<file path="src/rtl/rr_bus_arbiter.sv">
// Registered round-robin arbiter granting one shared resource to one of N requesters.
// The owner holds the grant until done, request drop, or MAX_HOLD cycles elapse.
module rr_bus_arbiter #(
  parameter int unsigned N        = 4,
  parameter int unsigned MAX_HOLD = 8,
  localparam int unsigned IdW     = (N > 2) ? $clog2(N) : 1,
  localparam int unsigned CntW    = (MAX_HOLD > 2) ? $clog2(MAX_HOLD) : 1
) (
  input  logic           clk_i,
  input  logic           rst_i,
  input  logic [N-1:0]   req_i,
  input  logic           done_i,
  output logic [N-1:0]   grant_o,
  output logic [IdW-1:0] grant_id_o,
  output logic           busy_o,
  output logic           timeout_o
);

  typedef enum logic [0:0] {StIdle, StGrant} state_e;

  state_e          state_q, state_d;
  logic [N-1:0]    grant_q, grant_d;
  logic [IdW-1:0]  grant_id_q, grant_id_d;
  logic            busy_q, busy_d;
  logic            timeout_q, timeout_d;
  logic [IdW-1:0]  last_q, last_d;
  logic [CntW-1:0] hold_cnt_q, hold_cnt_d;

  logic            win_found;
  logic [IdW-1:0]  win_id;
  logic [IdW-1:0]  cand;
  logic            hold_limit;
  logic            owner_req;

  // Search starts just after the previous owner so every requester gets a turn.
  always_comb begin
    win_found = 1'b0;
    win_id    = '0;
    cand      = '0;
    for (int unsigned k = 1; k <= N; k++) begin
      cand = IdW'((int'(last_q) + int'(k)) % int'(N));
      if (!win_found && req_i[cand]) begin
        win_found = 1'b1;
        win_id    = cand;
      end
    end
  end

  assign hold_limit = (hold_cnt_q == CntW'(MAX_HOLD - 1));
  assign owner_req  = req_i[grant_id_q];

  always_comb begin
    state_d    = state_q;
    grant_d    = grant_q;
    grant_id_d = grant_id_q;
    busy_d     = busy_q;
    timeout_d  = 1'b0;
    last_d     = last_q;
    hold_cnt_d = hold_cnt_q;

    unique case (state_q)
      StIdle: begin
        grant_d = '0;
        busy_d  = 1'b0;
        if (win_found) begin
          grant_d    = {{(N-1){1'b0}}, 1'b1} << win_id;
          grant_id_d = win_id;
          last_d     = win_id;
          busy_d     = 1'b1;
          hold_cnt_d = '0;
          state_d    = StGrant;
        end
      end
      StGrant: begin
        if (done_i || !owner_req || hold_limit) begin
          grant_d    = '0;
          busy_d     = 1'b0;
          hold_cnt_d = '0;
          state_d    = StIdle;
          // A voluntary release on the limit cycle is not a timeout.
          timeout_d  = !done_i && owner_req;
        end else begin
          hold_cnt_d = hold_cnt_q + CntW'(1);
        end
      end
      default: begin
        state_d = StIdle;
        grant_d = '0;
        busy_d  = 1'b0;
      end
    endcase
  end

  always_ff @(posedge clk_i) begin
    if (rst_i) begin
      state_q    <= StIdle;
      grant_q    <= '0;
      grant_id_q <= '0;
      busy_q     <= 1'b0;
      timeout_q  <= 1'b0;
      last_q     <= IdW'(N - 1);
      hold_cnt_q <= '0;
    end else begin
      state_q    <= state_d;
      grant_q    <= grant_d;
      grant_id_q <= grant_id_d;
      busy_q     <= busy_d;
      timeout_q  <= timeout_d;
      last_q     <= last_d;
      hold_cnt_q <= hold_cnt_d;
    end
  end

  assign grant_o    = grant_q;
  assign grant_id_o = grant_id_q;
  assign busy_o     = busy_q;
  assign timeout_o  = timeout_q;

  a_grant_onehot0: assert property (@(posedge clk_i) $onehot0(grant_q));
  a_busy_matches: assert property (@(posedge clk_i) busy_q == (|grant_q));
  a_timeout_idle: assert property (@(posedge clk_i) timeout_q |-> !busy_q);

endmodule

</file>
<file path="config.mk">
export PLATFORM = ihp-sg13g2
export DESIGN_NAME = rr_bus_arbiter
export DESIGN_NICKNAME = d
export VERILOG_FILES = /design/src/rtl/rr_bus_arbiter.sv
export SDC_FILE = /design/constraint.sdc
export NUM_CORES = 1
export LEC_CHECK = 0
export ABC_CLOCK_PERIOD_IN_PS = 1010
export BUFFER_PORTS_ARGS = -buffer_cell sg13g2_buf_2
export CORE_AREA = 20 20 83 86
export CTS_CLUSTER_DIAMETER = 80
export CTS_CLUSTER_SIZE = 5
export DETAILED_ROUTE_END_ITERATION = 7
export DIE_AREA = 0 0 103 106
export SETUP_SLACK_MARGIN = 0.02
export SYNTH_ARGS = -nofsm -noshare
export SYNTH_HDL_FRONTEND = slang
export SYNTH_SLANG_ARGS = --single-unit
</file>
<file path="constraint.sdc">
create_clock -name clk_i -period 1.01 [get_ports clk_i]
set_input_delay 0 -clock clk_i [delete_from_list [all_inputs] [get_ports clk_i]]
set_output_delay 0 -clock clk_i [all_outputs]
set_load 0.02 [all_outputs]
</file>
Yosys cells after proc, flatten, opt, wreduce, memory -nomap -nowiden
Index checks and enable logic that the tools add are counted.
- register bits: 14
- input bits: 7
- output and inout bits: 8
- add/subtract/negate cells: 5
- magnitude comparators: 5
- equality and inequality tests: 3
- shifts and indexed selects: 1
- mux-type cells: 29
- bitwise gates (word level): 2
- reduce and logical (&&, ||, !) cells: 13
- operator list (operator ; number):
    $lt A2 B3 Y1 const B ; 5
    $mux W1 ; 12
    $bmux W1 S2 ; 5
    $mux W2 ; 4
    $mux W4 ; 2
    $pmux W4 S2 ; 1
    $mux W3 ; 2
    $pmux W3 S2 ; 1
    $logic_not A1 Y1 ; 5
    $add A2 B1 Y2 const B ; 2
    $add A2 B2 Y2 const B ; 2
    $logic_and A1 B1 Y1 ; 4
    $pmux W1 S2 ; 2
    $shl A1 B2 Y4 const A ; 1
    $add A3 B1 Y3 const B ; 1
    $eq A3 B3 Y1 const B ; 1
    $reduce_or A3 Y1 ; 1
    $logic_or A1 B1 Y1 ; 2
    $ne A2 B1 Y1 const B ; 1
    $ne A2 B2 Y1 const B ; 1
    $not A1 Y1 ; 2
    $reduce_and A2 Y1 ; 1

Depth between registers and ports, before layout
Gate-level depths: netlist of the first run.
- depth in word-level cells: 16
- depth in mapped cells: 5
- mapped depth without buffers: 5

Worst setup path before layout of the first run
OpenSTA, ideal clock, no wires.
- path type: register to register
- start point: register grant_id_q[0], in the netlist grant_id_o[0]
- end point: register grant_q[0], in the netlist grant_o[0]
- arrival time: 781 ps
- required time: 893 ps
- slack: 112 ps
- stages on the path, launching flop included: 5
- cell sequence: dfrbpq_1 -> mux2_1 -> nand3b_1 -> a21oi_2 -> a21o_1
- cells in the longest elaborated chain, start to end: 6
- RTL lines (what ; RTL line ; RTL):
    start, declared ; 23 ; logic [IdW-1:0] grant_id_q, grant_id_d;
    start signal, assigned ; 106 ; grant_id_q <= grant_id_d;
    $bmux W1 S2 ; 50 ; assign owner_req = req_i[grant_id_q];
    $mux W1 (not written as such) ; 50 ;
    $logic_not A1 Y1 ; 75 ; if (done_i || !owner_req || hold_limit) begin
    $logic_or A1 B1 Y1 (2 in series) ; 75 ;
    $ne A2 B1 Y1 (no line) ; - ;
    end signal, assigned ; 105 ; grant_q <= grant_d;
    end, declared ; 22 ; logic [N-1:0] grant_q, grant_d;
No other way between the ends. The select of a mux whose other input is x is not followed.
A chain may end at the register's enable or synchronous reset.

Final worst setup path of the first run
- start point: register last_q[1]
- end point: register last_q[0]
- cells in the longest elaborated chain, start to end: 14
- RTL lines (what ; RTL line ; RTL):
    start, declared ; 26 ; logic [IdW-1:0] last_q, last_d;
    start signal, assigned ; 101 ; last_q <= IdW'(N - 1);
    start signal, assigned ; 109 ; last_q <= last_d;
    $add A2 B1 Y2 ; 41 ; cand = IdW'((int'(last_q) + int'(k)) % int'(N));
    $bmux W1 S2 ; 42 ; if (!win_found && req_i[cand]) begin
    $mux W1 (not written as such) ; 42 ;
    $mux W1 ; 42 ;
    $logic_not A1 Y1 ; 42 ;
    $logic_and A1 B1 Y1 ; 42 ;
    $mux W1 ; 42 ;
    $logic_not A1 Y1 ; 42 ;
    $logic_and A1 B1 Y1 ; 42 ;
    $mux W1 ; 42 ;
    $logic_not A1 Y1 ; 42 ;
    $logic_and A1 B1 Y1 ; 42 ;
    $mux W1 ; 42 ;
    $reduce_and A2 Y1 (no line) ; - ;
Parallel ways exist; a longest one is shown, timed or not. The select of a mux whose other input is x is not followed.

==> metrics.txt, run 1 <==
final core utilization=roughly 45%; fraction of layout cells with a size suffix above 1=24.2%; slowest CP cell=dfrbpq_2; die area=approximately 0.011 mm2; cell taking the most area after synthesis=dfrbpq_1; Slew Limit Fails=0; Metal3 WL=925 um; count leader, synth=dfrbpq_1; DIE HEIGHT=around 110 um; R2R depth=6; Pwr Total=1150 uW; endpoint of the worst hold path=grant_o[2]; status=finished clean; initial core utilization=about a third; CTS Buf Count=3; largest net degree at the start of global routing=9; max-fanout violation count=0; clock-pin slew on the worst setup and hold paths=~80 ps; core area=about 0.0038 mm2; VDD IR-drop max=about 7.0 mV; crit path capture type=register; # nets final=roughly 130; final cycle utilization of the critical path=93.2%; crit path launch type=register; Crit path arrival time=1020 ps; CTS tree=built; Leak=approximately 0.14 uW; switching share of power=19.7%; delay of the slowest cell on the worst path=around 230 ps; Min Clock Period, post-route=roughly 940 ps; Clk pwr share=around 15%; grt total ovfl=0; Routed WL per cell=20.2 um; Ant. Diodes=0; worst r2r src=last_q[1]; Residual DRC=0; most frequent cells after synthesis=14 x dfrbpq_1, 13 x nand2_1, 12 x a21oi_1, 6 x o21ai_1, 5 x nand2b_1; Final Setup Violations=0; Max Cap Violations=0; clk sinks=14; Detailed Route WL=around 2.4 mm; Cells after Synth=~80; hold path startpoint=req_i[2]; Vias=658; power density cells=approximately 680 mW/mm2; WHS Path Cells=5; worst skew pair latency=about 170 ps; synthesis-to-finish area growth=27.8%; CP Data Required Time=between 1000 and 1500 ps; RSZ-0062 raised after global routing=true; io pins=15; antenna violations before repair=0; skew final=between 3 and 4 ps; Internal=just over 900 uW; Starting DRT DRC Count=38; GR Util All Layers=approximately 3.3%; Final Hold Viols=0; mapped cell area=0.00132 mm2; share of the synthesized area in the top cell type=52.1%; WL Metal2=roughly 1.4 mm; H-tree Lvls=1; Fmax achieved=between 1000 and 1500 MHz; Slew @ Worst Pin=roughly 220 ps; multi-input logic area=between 600 and 700 um2; Worst Hold Class=primary input to register; register area=roughly 690 um2; Metal4 wire length=between 90 and 100 um; synth warn=1; first-pass GRT wire length=between 3 and 4 mm; Worst Path Max Fanout=6; Reg power frac=around 70%; Primary FF master, synth=dfrbpq_1; syn avg cell area=between 15 and 20 um2; Area contributors post-synth=dfrbpq_1 52%, a21oi_1 8.3%, nand2_1 7.2%; first-pass iteration count of the detailed router=4; Port-buffer cells=14; root buf cell=buf_2; FILL cells=239; antenna-violating nets left=0; dpl hpwl=1.87 mm; setup TNS=0 ps; Reg2Reg Setup Slack=between 60 and 70 ps; cell chain of the critical path=mux2_1 -> a22oi_1 -> o21ai_1 -> nand2b_1 -> buf_1 -> nand2_1; row count=16; vias per cell=approximately 5.5; Synth cell types=23; Seq/Total Area, Yosys=between 50 and 60%; flop and latch count out of synthesis=14; combinational share of power=14.9%; vias in the first global route=632; Switch Pwr=roughly 230 uW; max_slew headroom=91.3%; kind of critical path=register to register; Max Buffers Root-to-Sink=2; tap cells=0; Placer Congestion=approximately 0.47; Horiz. Die Dim=103 um; r2r endpoint=last_q[0]
[worst max-delay path by stage]
stage,startpoint,end,slack [ps],cells after the start
global route,last_q[1],last_q[0],-20,6
finish,last_q[1],last_q[0],70,6
detailed placement,last_q[1],grant_o[0],50,5
global placement,last_q[1],grant_o[0],80,5
floorplan,grant_id_o[0],grant_o[0],110,4
CTS,last_q[1],grant_o[0],20,5
[critical path, delay by kind of cell, from the launching register on]
family,cells,cell delay [ps]
flops,1,230
compound gates,2,200
mux,1,160
simple gates,2,150
buf+inv,1,90
[sequential cells by signal (all words and copies together) (netlist names)]
register / cells
busy_o: 1
grant_id_o: 2
grant_o: 4
hold_cnt_q: 3
last_q: 2
state_q: 1
timeout_o: 1
[cell families after synthesis]
group,after synthesis,share of synthesized area (%)
and+or+nand+nor,35,23.1
AOI/OAI and AO/OA,22,16.1
DFF,14,52.1
buffers and inverters,5,2.89
muxes,3,4.13
xor gates and xnor gates,1,1.10
other,1,0.551
[what timing repair did]
action | CTS | global route
resized for setup | 0 | 7
hold buffers | 1 | 0
endpoints found under the setup margin | 0 | 13
hold endpoints to repair | 1 | 0
setup buffers | 0 | 8
[per-layer routing]
layer / up-vias / global-route usage, % / part of all wire (%)
Metal4: 0 / 0 / 4.0
Metal5: - / 0 / 0
Metal2: 288 / 9.75 / 58
Metal3: 19 / 4.41 / 38
Metal1: 351 / - / -
[layout by cell type (no fill, tap or decap), types with 3 or more instances in the layout]
| cell type | count |
|---|---|
| tiehi | 14 |
| nor2_1 | 3 |
| nand2_1 | 13 |
| buf_1 | 8 |
| nor2b_1 | 3 |
| a21oi_2 | 5 |
| a21oi_1 | 8 |
| nand2b_1 | 5 |
| dfrbpq_1 | 12 |
| mux2_1 | 3 |
| o21ai_1 | 6 |
| buf_2 | 17 |
| inv_1 | 3 |
[per-stage QoR]
stage          instance area, um2  cells  hold WS (ps)  worst slack, ps
4_1_cts                      1570    112           141             23.6
2_1_floorplan                1410     94           132              112
6_report                     1680    120           180             68.2
3_5_place_dp                 1530    108           196             52.6
5_1_grt                      1680    120           205            -24.5
3_3_place_gp                 1530    108           192             79.8
[layout make-up]
cell class	instances	share of cell area [%]
sequential	14	40.9
timing repair buffer	25	13.7
inverter	3	0.970
clock buffer	3	1.62
multi-input combinational	61	36.7
tie	14	6.03
[power by group through the flow]
stage | combinational [uW] | sequential, uW | clock [uW]
global route | 192 | 805 | 199
global placement | 140 | 818 | 0
finish | 171 | 803 | 173
floorplan | 83.5 | 829 | 0
CTS | 147 | 802 | 180
detailed placement | 144 | 820 | 0
(Power assumes the default switching activity.)
==> inputs of run 2 (changes only) <==
--- a/config.mk
+++ b/config.mk
@@ -7,11 +7,12 @@
 export LEC_CHECK = 0
 export ABC_CLOCK_PERIOD_IN_PS = 1010
 export BUFFER_PORTS_ARGS = -buffer_cell sg13g2_buf_2
-export CORE_AREA = 20 20 83 86
+export CORE_AREA = 18 18 81 84
 export CTS_CLUSTER_DIAMETER = 80
 export CTS_CLUSTER_SIZE = 5
 export DETAILED_ROUTE_END_ITERATION = 7
-export DIE_AREA = 0 0 103 106
+export DIE_AREA = 0 0 99 102
+export PLACE_DENSITY = 0.54
 export SETUP_SLACK_MARGIN = 0.02
 export SYNTH_ARGS = -nofsm -noshare
 export SYNTH_HDL_FRONTEND = slang
==> run 2 against run 1 <==
Effect of this change:
- first-iteration DRC count is 21% higher
- critical path type unchanged
- core utilization is 4.3 points lower
- sequential share of layout area is 1.7 points higher
- combinational power is 11% lower
==> metrics.txt, run 2 (synthesis gave the netlist of run 1 again) <==
status=finished clean (unchanged); fraction of layout cells with a size suffix above 1=19.8% (was 24.2%); Max Cap Violations=0 (unchanged); VDD IR-drop max=7.59 mV (was 6.96 mV); max reg flops=4 (unchanged); Leak=0.150 uW (was 0.136 uW); switching share of power=18.9% (was 19.7%); CP Data Required Time=1060 ps (was 1080 ps); Worst path depth=6 (unchanged); skew final=4.92 ps (was 3.74 ps); Switch Pwr=212 uW (was 226 uW); grt total ovfl=0 (unchanged); Final Setup Violations=0 (unchanged); first-pass iteration count of the detailed router=4 (unchanged); Detailed Route WL=2.15 mm (was 2.42 mm); first-pass GRT wire length=3.35 mm (was 3.87 mm); commonest non-fill, non-tap cell in the layout=buf_2 (unchanged); crit path capture type=register (unchanged); Pwr Total=1130 uW (was 1150 uW); max_slew headroom=92.2% (was 91.3%); Worst Hold Class=primary input to register (unchanged); kind of critical path=register to register (unchanged); setup TNS=0 ps (unchanged); Ant. Diodes=0 (unchanged); R2R depth=6 (unchanged); synthesis-to-finish area growth=22.9% (was 27.8%); Cells after DPL=109 (was 108); Reg2Reg Setup Slack=70 ps (about the same); largest net degree at the start of global routing=9 (unchanged); CTS tree=built (unchanged); hold path startpoint=req_i[1] (was req_i[2]); WHS Path Cells=5 (unchanged); Max Buffers Root-to-Sink=2 (unchanged); tap cells=0 (unchanged); Metal4 wire length=36 um (was 98 um); critical path's top delay family=simple AND/OR/NAND/NOR gates (was flip-flops); combinational share of power=13.5% (was 14.9%); WL Metal2=1.13 mm (was 1.40 mm); delay of the slowest cell on the worst path=210 ps (was 230 ps); hold slack=175 ps (was 180 ps); commonest non-fill, non-tap cells in the layout=17 x buf_2, 14 x tiehi, 13 x nand2_1 (unchanged); final setup margin=65.1 ps (was 68.2 ps); final cycle utilization of the critical path=93.6% (was 93.2%); Port-buffer cells=14 (unchanged); Internal=913 uW (was 922 uW); Metal3 WL=984 um (was 925 um); Residual DRC=0 (unchanged); clk sinks=14 (unchanged); H-tree Lvls=1 (unchanged); antenna violations before repair=0 (unchanged); DIE HEIGHT=102 um (was 106 um); Min Clock Period, post-route=945 ps (was 942 ps); power density cells=696 mW/mm2 (was 681 mW/mm2); Final Hold Viols=0 (unchanged); worst skew pair latency=180 ps (was 170 ps); slowest CP cell=dfrbpq_2 (unchanged); clock-pin slew on the worst setup and hold paths=80 ps (about the same); CP Buf/Inv Count=2 (was 1); r2r endpoint=timeout_o (was last_q[0]); # nets final=125 (was 129); dpl hpwl=1.72 mm (was 1.87 mm); Routed WL per cell=18.6 um (was 20.2 um); Reg power frac=71.4% (was 70.0%); Slew @ Worst Pin=195 ps (was 219 ps); Horiz. Die Dim=99 um (was 103 um); Clk pwr share=15.1% (about the same); vias in the first global route=578 (was 632); Vias=614 (was 658); Slew Limit Fails=0 (unchanged); die area=0.0101 mm2 (was 0.0109 mm2); row count=17 (was 16); RSZ-0062 raised after global routing=true (unchanged); initial core utilization=32.9% (was 34.9%); Starting DRT DRC Count=46 (was 38); Crit path arrival time=990 ps (was 1020 ps); antenna-violating nets left=0 (unchanged); cell chain of the critical path=mux2_1 -> nand3b_1 -> nand2_2 -> buf_1 -> inv_1 -> nor3_1 (was mux2_1 -> a22oi_1 -> o21ai_1 -> nand2b_1 -> buf_1 -> nand2_1); final non-filler cell total=116 (was 120); GR Util All Layers=3.14% (was 3.33%); endpoint of the worst hold path=hold_cnt_q[0] (was grant_o[2]); Fmax achieved=1060 MHz (about the same); Top Layer Used=Metal4 (unchanged); Setup WS pre-CTS=52.7 ps (was 52.6 ps); CTS Buf Count=3 (unchanged); root buf cell=buf_2 (unchanged); core area=0.00401 mm2 (was 0.00377 mm2); crit path launch type=register (unchanged); worst r2r src=grant_id_o[0] (was last_q[1]); Worst Path Max Fanout=5 (was 6); Placer Congestion=0.458 (was 0.474); max-fanout violation count=0 (unchanged); io pins=15 (unchanged); vias per cell=5.29 (was 5.48)
==> run 2: power by group through the flow <==
stage | logic, uW | clock network (uW) | registers, uW
floorplan | 83.5 | 0 | 829
global placement | 143 | 0 | 818
detailed placement | 144 | 0 | 819
CTS | 146 | 182 | 801
global route | 170 | 201 | 803
finish | 152 | 171 | 804
==> run 2: routing by layer <==
metal	vias up	track usage, %
Metal5	-	0
Metal4	0	0
Metal3	11	5.13
Metal2	258	7.66
Metal1	345	-
==> run 2: layout make-up <==
class                   instances  area, um2
clock buffers                   3       27.2
fillers                       284       2390
flip-flops and latches         14        689
inverters                       3       16.3
tie cells                      14        102
multi-input cells              61        597
repair buffers                 21        187
==> run 2: repair_timing <==
action | CTS | global route
setup buffers | 0 | 3
endpoints found under the setup margin | 0 | 8
hold buffers | 1 | 0
hold endpoints to repair | 5 | 0
resized for setup | 0 | 3
==> run 2: worst reg2reg max path: cells and delay by family, from the launching register on <==
family / cells / stage delay [ps]
and+or+nand+nor: 3 / 350
buffers and inverters: 2 / 110
DFF: 1 / 210
muxes: 1 / 130
==> run 2: how the worst max path moves through the flow <==
stage                       start       endpoint  slack [ps]
floorplan           grant_id_o[0]     grant_o[0]         110
global placement        last_q[1]     grant_o[0]          60
detailed placement      last_q[1]     grant_o[0]          50
CTS                     last_q[1]     grant_o[0]          20
global route        grant_id_o[0]  hold_cnt_q[1]          -9
finish              grant_id_o[0]      timeout_o          70
==> run 2: through the flow <==
step	util (%)	instance area [um2]
floorplan	-	1410
global placement	38.4	1540
detailed placement	38.4	1540
CTS	39.5	1580
global route	40.4	1620
finish	40.4	1620
==> inputs of run 3 (changes only) <==
--- a/config.mk
+++ b/config.mk
@@ -7,13 +7,13 @@
 export LEC_CHECK = 0
 export ABC_CLOCK_PERIOD_IN_PS = 1010
 export BUFFER_PORTS_ARGS = -buffer_cell sg13g2_buf_2
-export CORE_AREA = 18 18 81 84
+export CORE_AREA = 20 20 83 86
 export CTS_CLUSTER_DIAMETER = 80
 export CTS_CLUSTER_SIZE = 5
 export DETAILED_ROUTE_END_ITERATION = 7
-export DIE_AREA = 0 0 99 102
+export DIE_AREA = 0 0 103 106
 export PLACE_DENSITY = 0.54
-export SETUP_SLACK_MARGIN = 0.02
+export SETUP_SLACK_MARGIN = 0.15
 export SYNTH_ARGS = -nofsm -noshare
 export SYNTH_HDL_FRONTEND = slang
 export SYNTH_SLANG_ARGS = --single-unit
==> run 3 against run 2 <==
Effect of this change:
- setup slack improved by 20 ps
- combinational power rose by 8%
- final cell count rose by 2.6%
- design area rose by 3.5%
- sequential power barely moved
- register-to-register slack improved by 20 ps
- count of clock-buffer cells in the layout did not move
- hold slack got worse by 10 ps
- flip-flop and latch count did not move
- critical endpoint is now grant_o[0]
- largest cell class unchanged
==> metrics.txt, run 3 (synthesis gave the netlist of run 1 again) <==
status=finished clean (unchanged); # nets final=128 (was 125); largest net degree at the start of global routing=9 (unchanged); kind of critical path=register to register (unchanged); Min Clock Period, post-route=924 ps (was 945 ps); Crit path arrival time=1000 ps (was 990 ps); grt total ovfl=0 (unchanged); antenna violations before repair=0 (unchanged); first-pass iteration count of the detailed router=4 (unchanged); CP Data Required Time=1080 ps (was 1060 ps); dpl hpwl=1.73 mm (was 1.72 mm); delay of the slowest cell on the worst path=210 ps (about the same); antenna-violating nets left=0 (unchanged); synthesis-to-finish area growth=27.1% (was 22.9%); Ant. Diodes=0 (unchanged); vias per cell=5.56 (was 5.29); WHS Path Cells=5 (unchanged); r2r endpoint=grant_o[0] (was timeout_o); Max Buffers Root-to-Sink=2 (unchanged); Fmax achieved=1080 MHz (was 1060 MHz); initial core utilization=34.9% (was 32.9%); Reg2Reg Setup Slack=90 ps (was 70 ps); skew final=9.56 ps (was 4.92 ps); CTS Buf Count=3 (unchanged); first-pass GRT wire length=3.75 mm (was 3.35 mm); io pins=15 (unchanged); VDD IR-drop max=3.84 mV (was 7.59 mV); DIE HEIGHT=106 um (was 102 um); commonest non-fill, non-tap cells in the layout=17 x buf_2, 14 x tiehi, 11 x a21oi_1, 11 x dfrbpq_1, 10 x nand2_1 (was 17 x buf_2, 14 x tiehi, 13 x nand2_1); root buf cell=buf_2 (unchanged); Residual DRC=0 (unchanged); Worst Hold Class=primary input to register (unchanged); CTS tree=built (unchanged); crit path capture type=register (unchanged); clock-pin slew on the worst setup and hold paths=80 ps (about the same); Worst Path Max Fanout=5 (unchanged); commonest non-fill, non-tap cell in the layout=buf_2 (unchanged); Port-buffer cells=14 (unchanged); Leak=0.134 uW (was 0.150 uW); RSZ-0062 raised after global routing=true (unchanged); worst r2r src=grant_id_o[0] (unchanged); core area=0.00377 mm2 (was 0.00401 mm2); Vias=662 (was 614); max-fanout violation count=0 (unchanged); die area=0.0109 mm2 (was 0.0101 mm2); Placer Congestion=0.474 (was 0.458); max_slew headroom=93.4% (was 92.2%); Slew Limit Fails=0 (unchanged); Slew @ Worst Pin=165 ps (was 195 ps); GR Util All Layers=3.22% (was 3.14%); Horiz. Die Dim=103 um (was 99 um); Max Cap Violations=0 (unchanged); Starting DRT DRC Count=42 (was 46); Pwr Total=1140 uW (was 1130 uW); Final Setup Violations=0 (unchanged); tap cells=0 (unchanged); cell chain of the critical path=mux2_1 -> nand3_1 -> buf_4 -> a21oi_2 -> a21o_1 (was mux2_1 -> nand3b_1 -> nand2_2 -> buf_1 -> inv_1 -> nor3_1); slowest CP cell=dfrbpq_2 (unchanged); max reg flops=4 (unchanged); power density cells=680 mW/mm2 (was 696 mW/mm2); final core utilization=44.4% (was 40.4%); fraction of layout cells with a size suffix above 1=26.9% (was 19.8%); clk sinks=14 (unchanged); row count=16 (was 17); Critical path origin=grant_id_o[0] (unchanged); CP endpoint=grant_o[0] (was timeout_o); crit path launch type=register (unchanged); setup TNS=0 ps (unchanged); H-tree Lvls=1 (unchanged); vias in the first global route=682 (was 578); final cycle utilization of the critical path=91.5% (was 93.6%); Detailed Route WL=2.32 mm (was 2.15 mm); Final Hold Viols=0 (unchanged); R2R depth=5 (was 6); Routed WL per cell=19.5 um (was 18.6 um); worst skew pair latency=180 ps (about the same)
[run 3: cell count changes in the layout (fill, tap and decap cells not counted), sizes merged]
cell | previous run | this run
buf | 23 | 26
[run 3: cell type report]
type                    instances  area (um2)
fillers                       251        2100
flip-flops and latches         14         691
multi-input cells              61         613
repair buffers                 24         223
tie cells                      14         102
clock buffers                   3        27.2
inverters                       3        18.1
[run 3: stage by stage]
step | hold WS, ps | setup WS, ps | area [um2] | cells
2_1_floorplan | 132 | 154 | 1420 | 94
4_1_cts | 158 | 89.5 | 1650 | 118
6_report | 164 | 85.5 | 1670 | 119
5_1_grt | 180 | 0.497 | 1670 | 119
3_5_place_dp | 161 | 56.5 | 1530 | 108
3_3_place_gp | 165 | 46.6 | 1530 | 108
[run 3: power breakdown]
| part | switching [uW] | internal (uW) |
|---|---|---|
| Combinational | 90.2 | 73.9 |
| Sequential | 18.6 | 786 |
| Clock | 110 | 60.0 |
| Total | 219 | 920 |
[run 3: critical path, delay by kind of cell, from the launching register on]
family	cells	cell delay, ps
compound gates	2	280
flops	1	210
mux	1	130
buf+inv	1	110
simple gates	1	100
[run 3: routing by layer]
metal   track usage, %  share of wire, %  wire, um  vias up
Metal3            5.07                45      1050       13
Metal4               0               2.5        58        0
Metal1               -                 -         -      353
Metal5               0                 0         0        -
Metal2            8.28                52      1220      296
[run 3: timing repair]
item,4_1_cts,5_1_grt
hold endpoints to repair,1,0
pin swaps,10,7
resized for setup,4,4
setup buffers,6,1
hold buffers,1,0
setup endpoints to repair,13,14
[run 3: worst min-delay path by stage]
stage | start | endpoint | slack (ps)
after detailed placement | rst_i | state_q | 160
after floorplan | rst_i | grant_o[0] | 130
after global routing | req_i[2] | grant_o[3] | 180
after global placement | rst_i | state_q | 170
final | req_i[2] | grant_o[0] | 160
after CTS | req_i[2] | grant_o[0] | 160
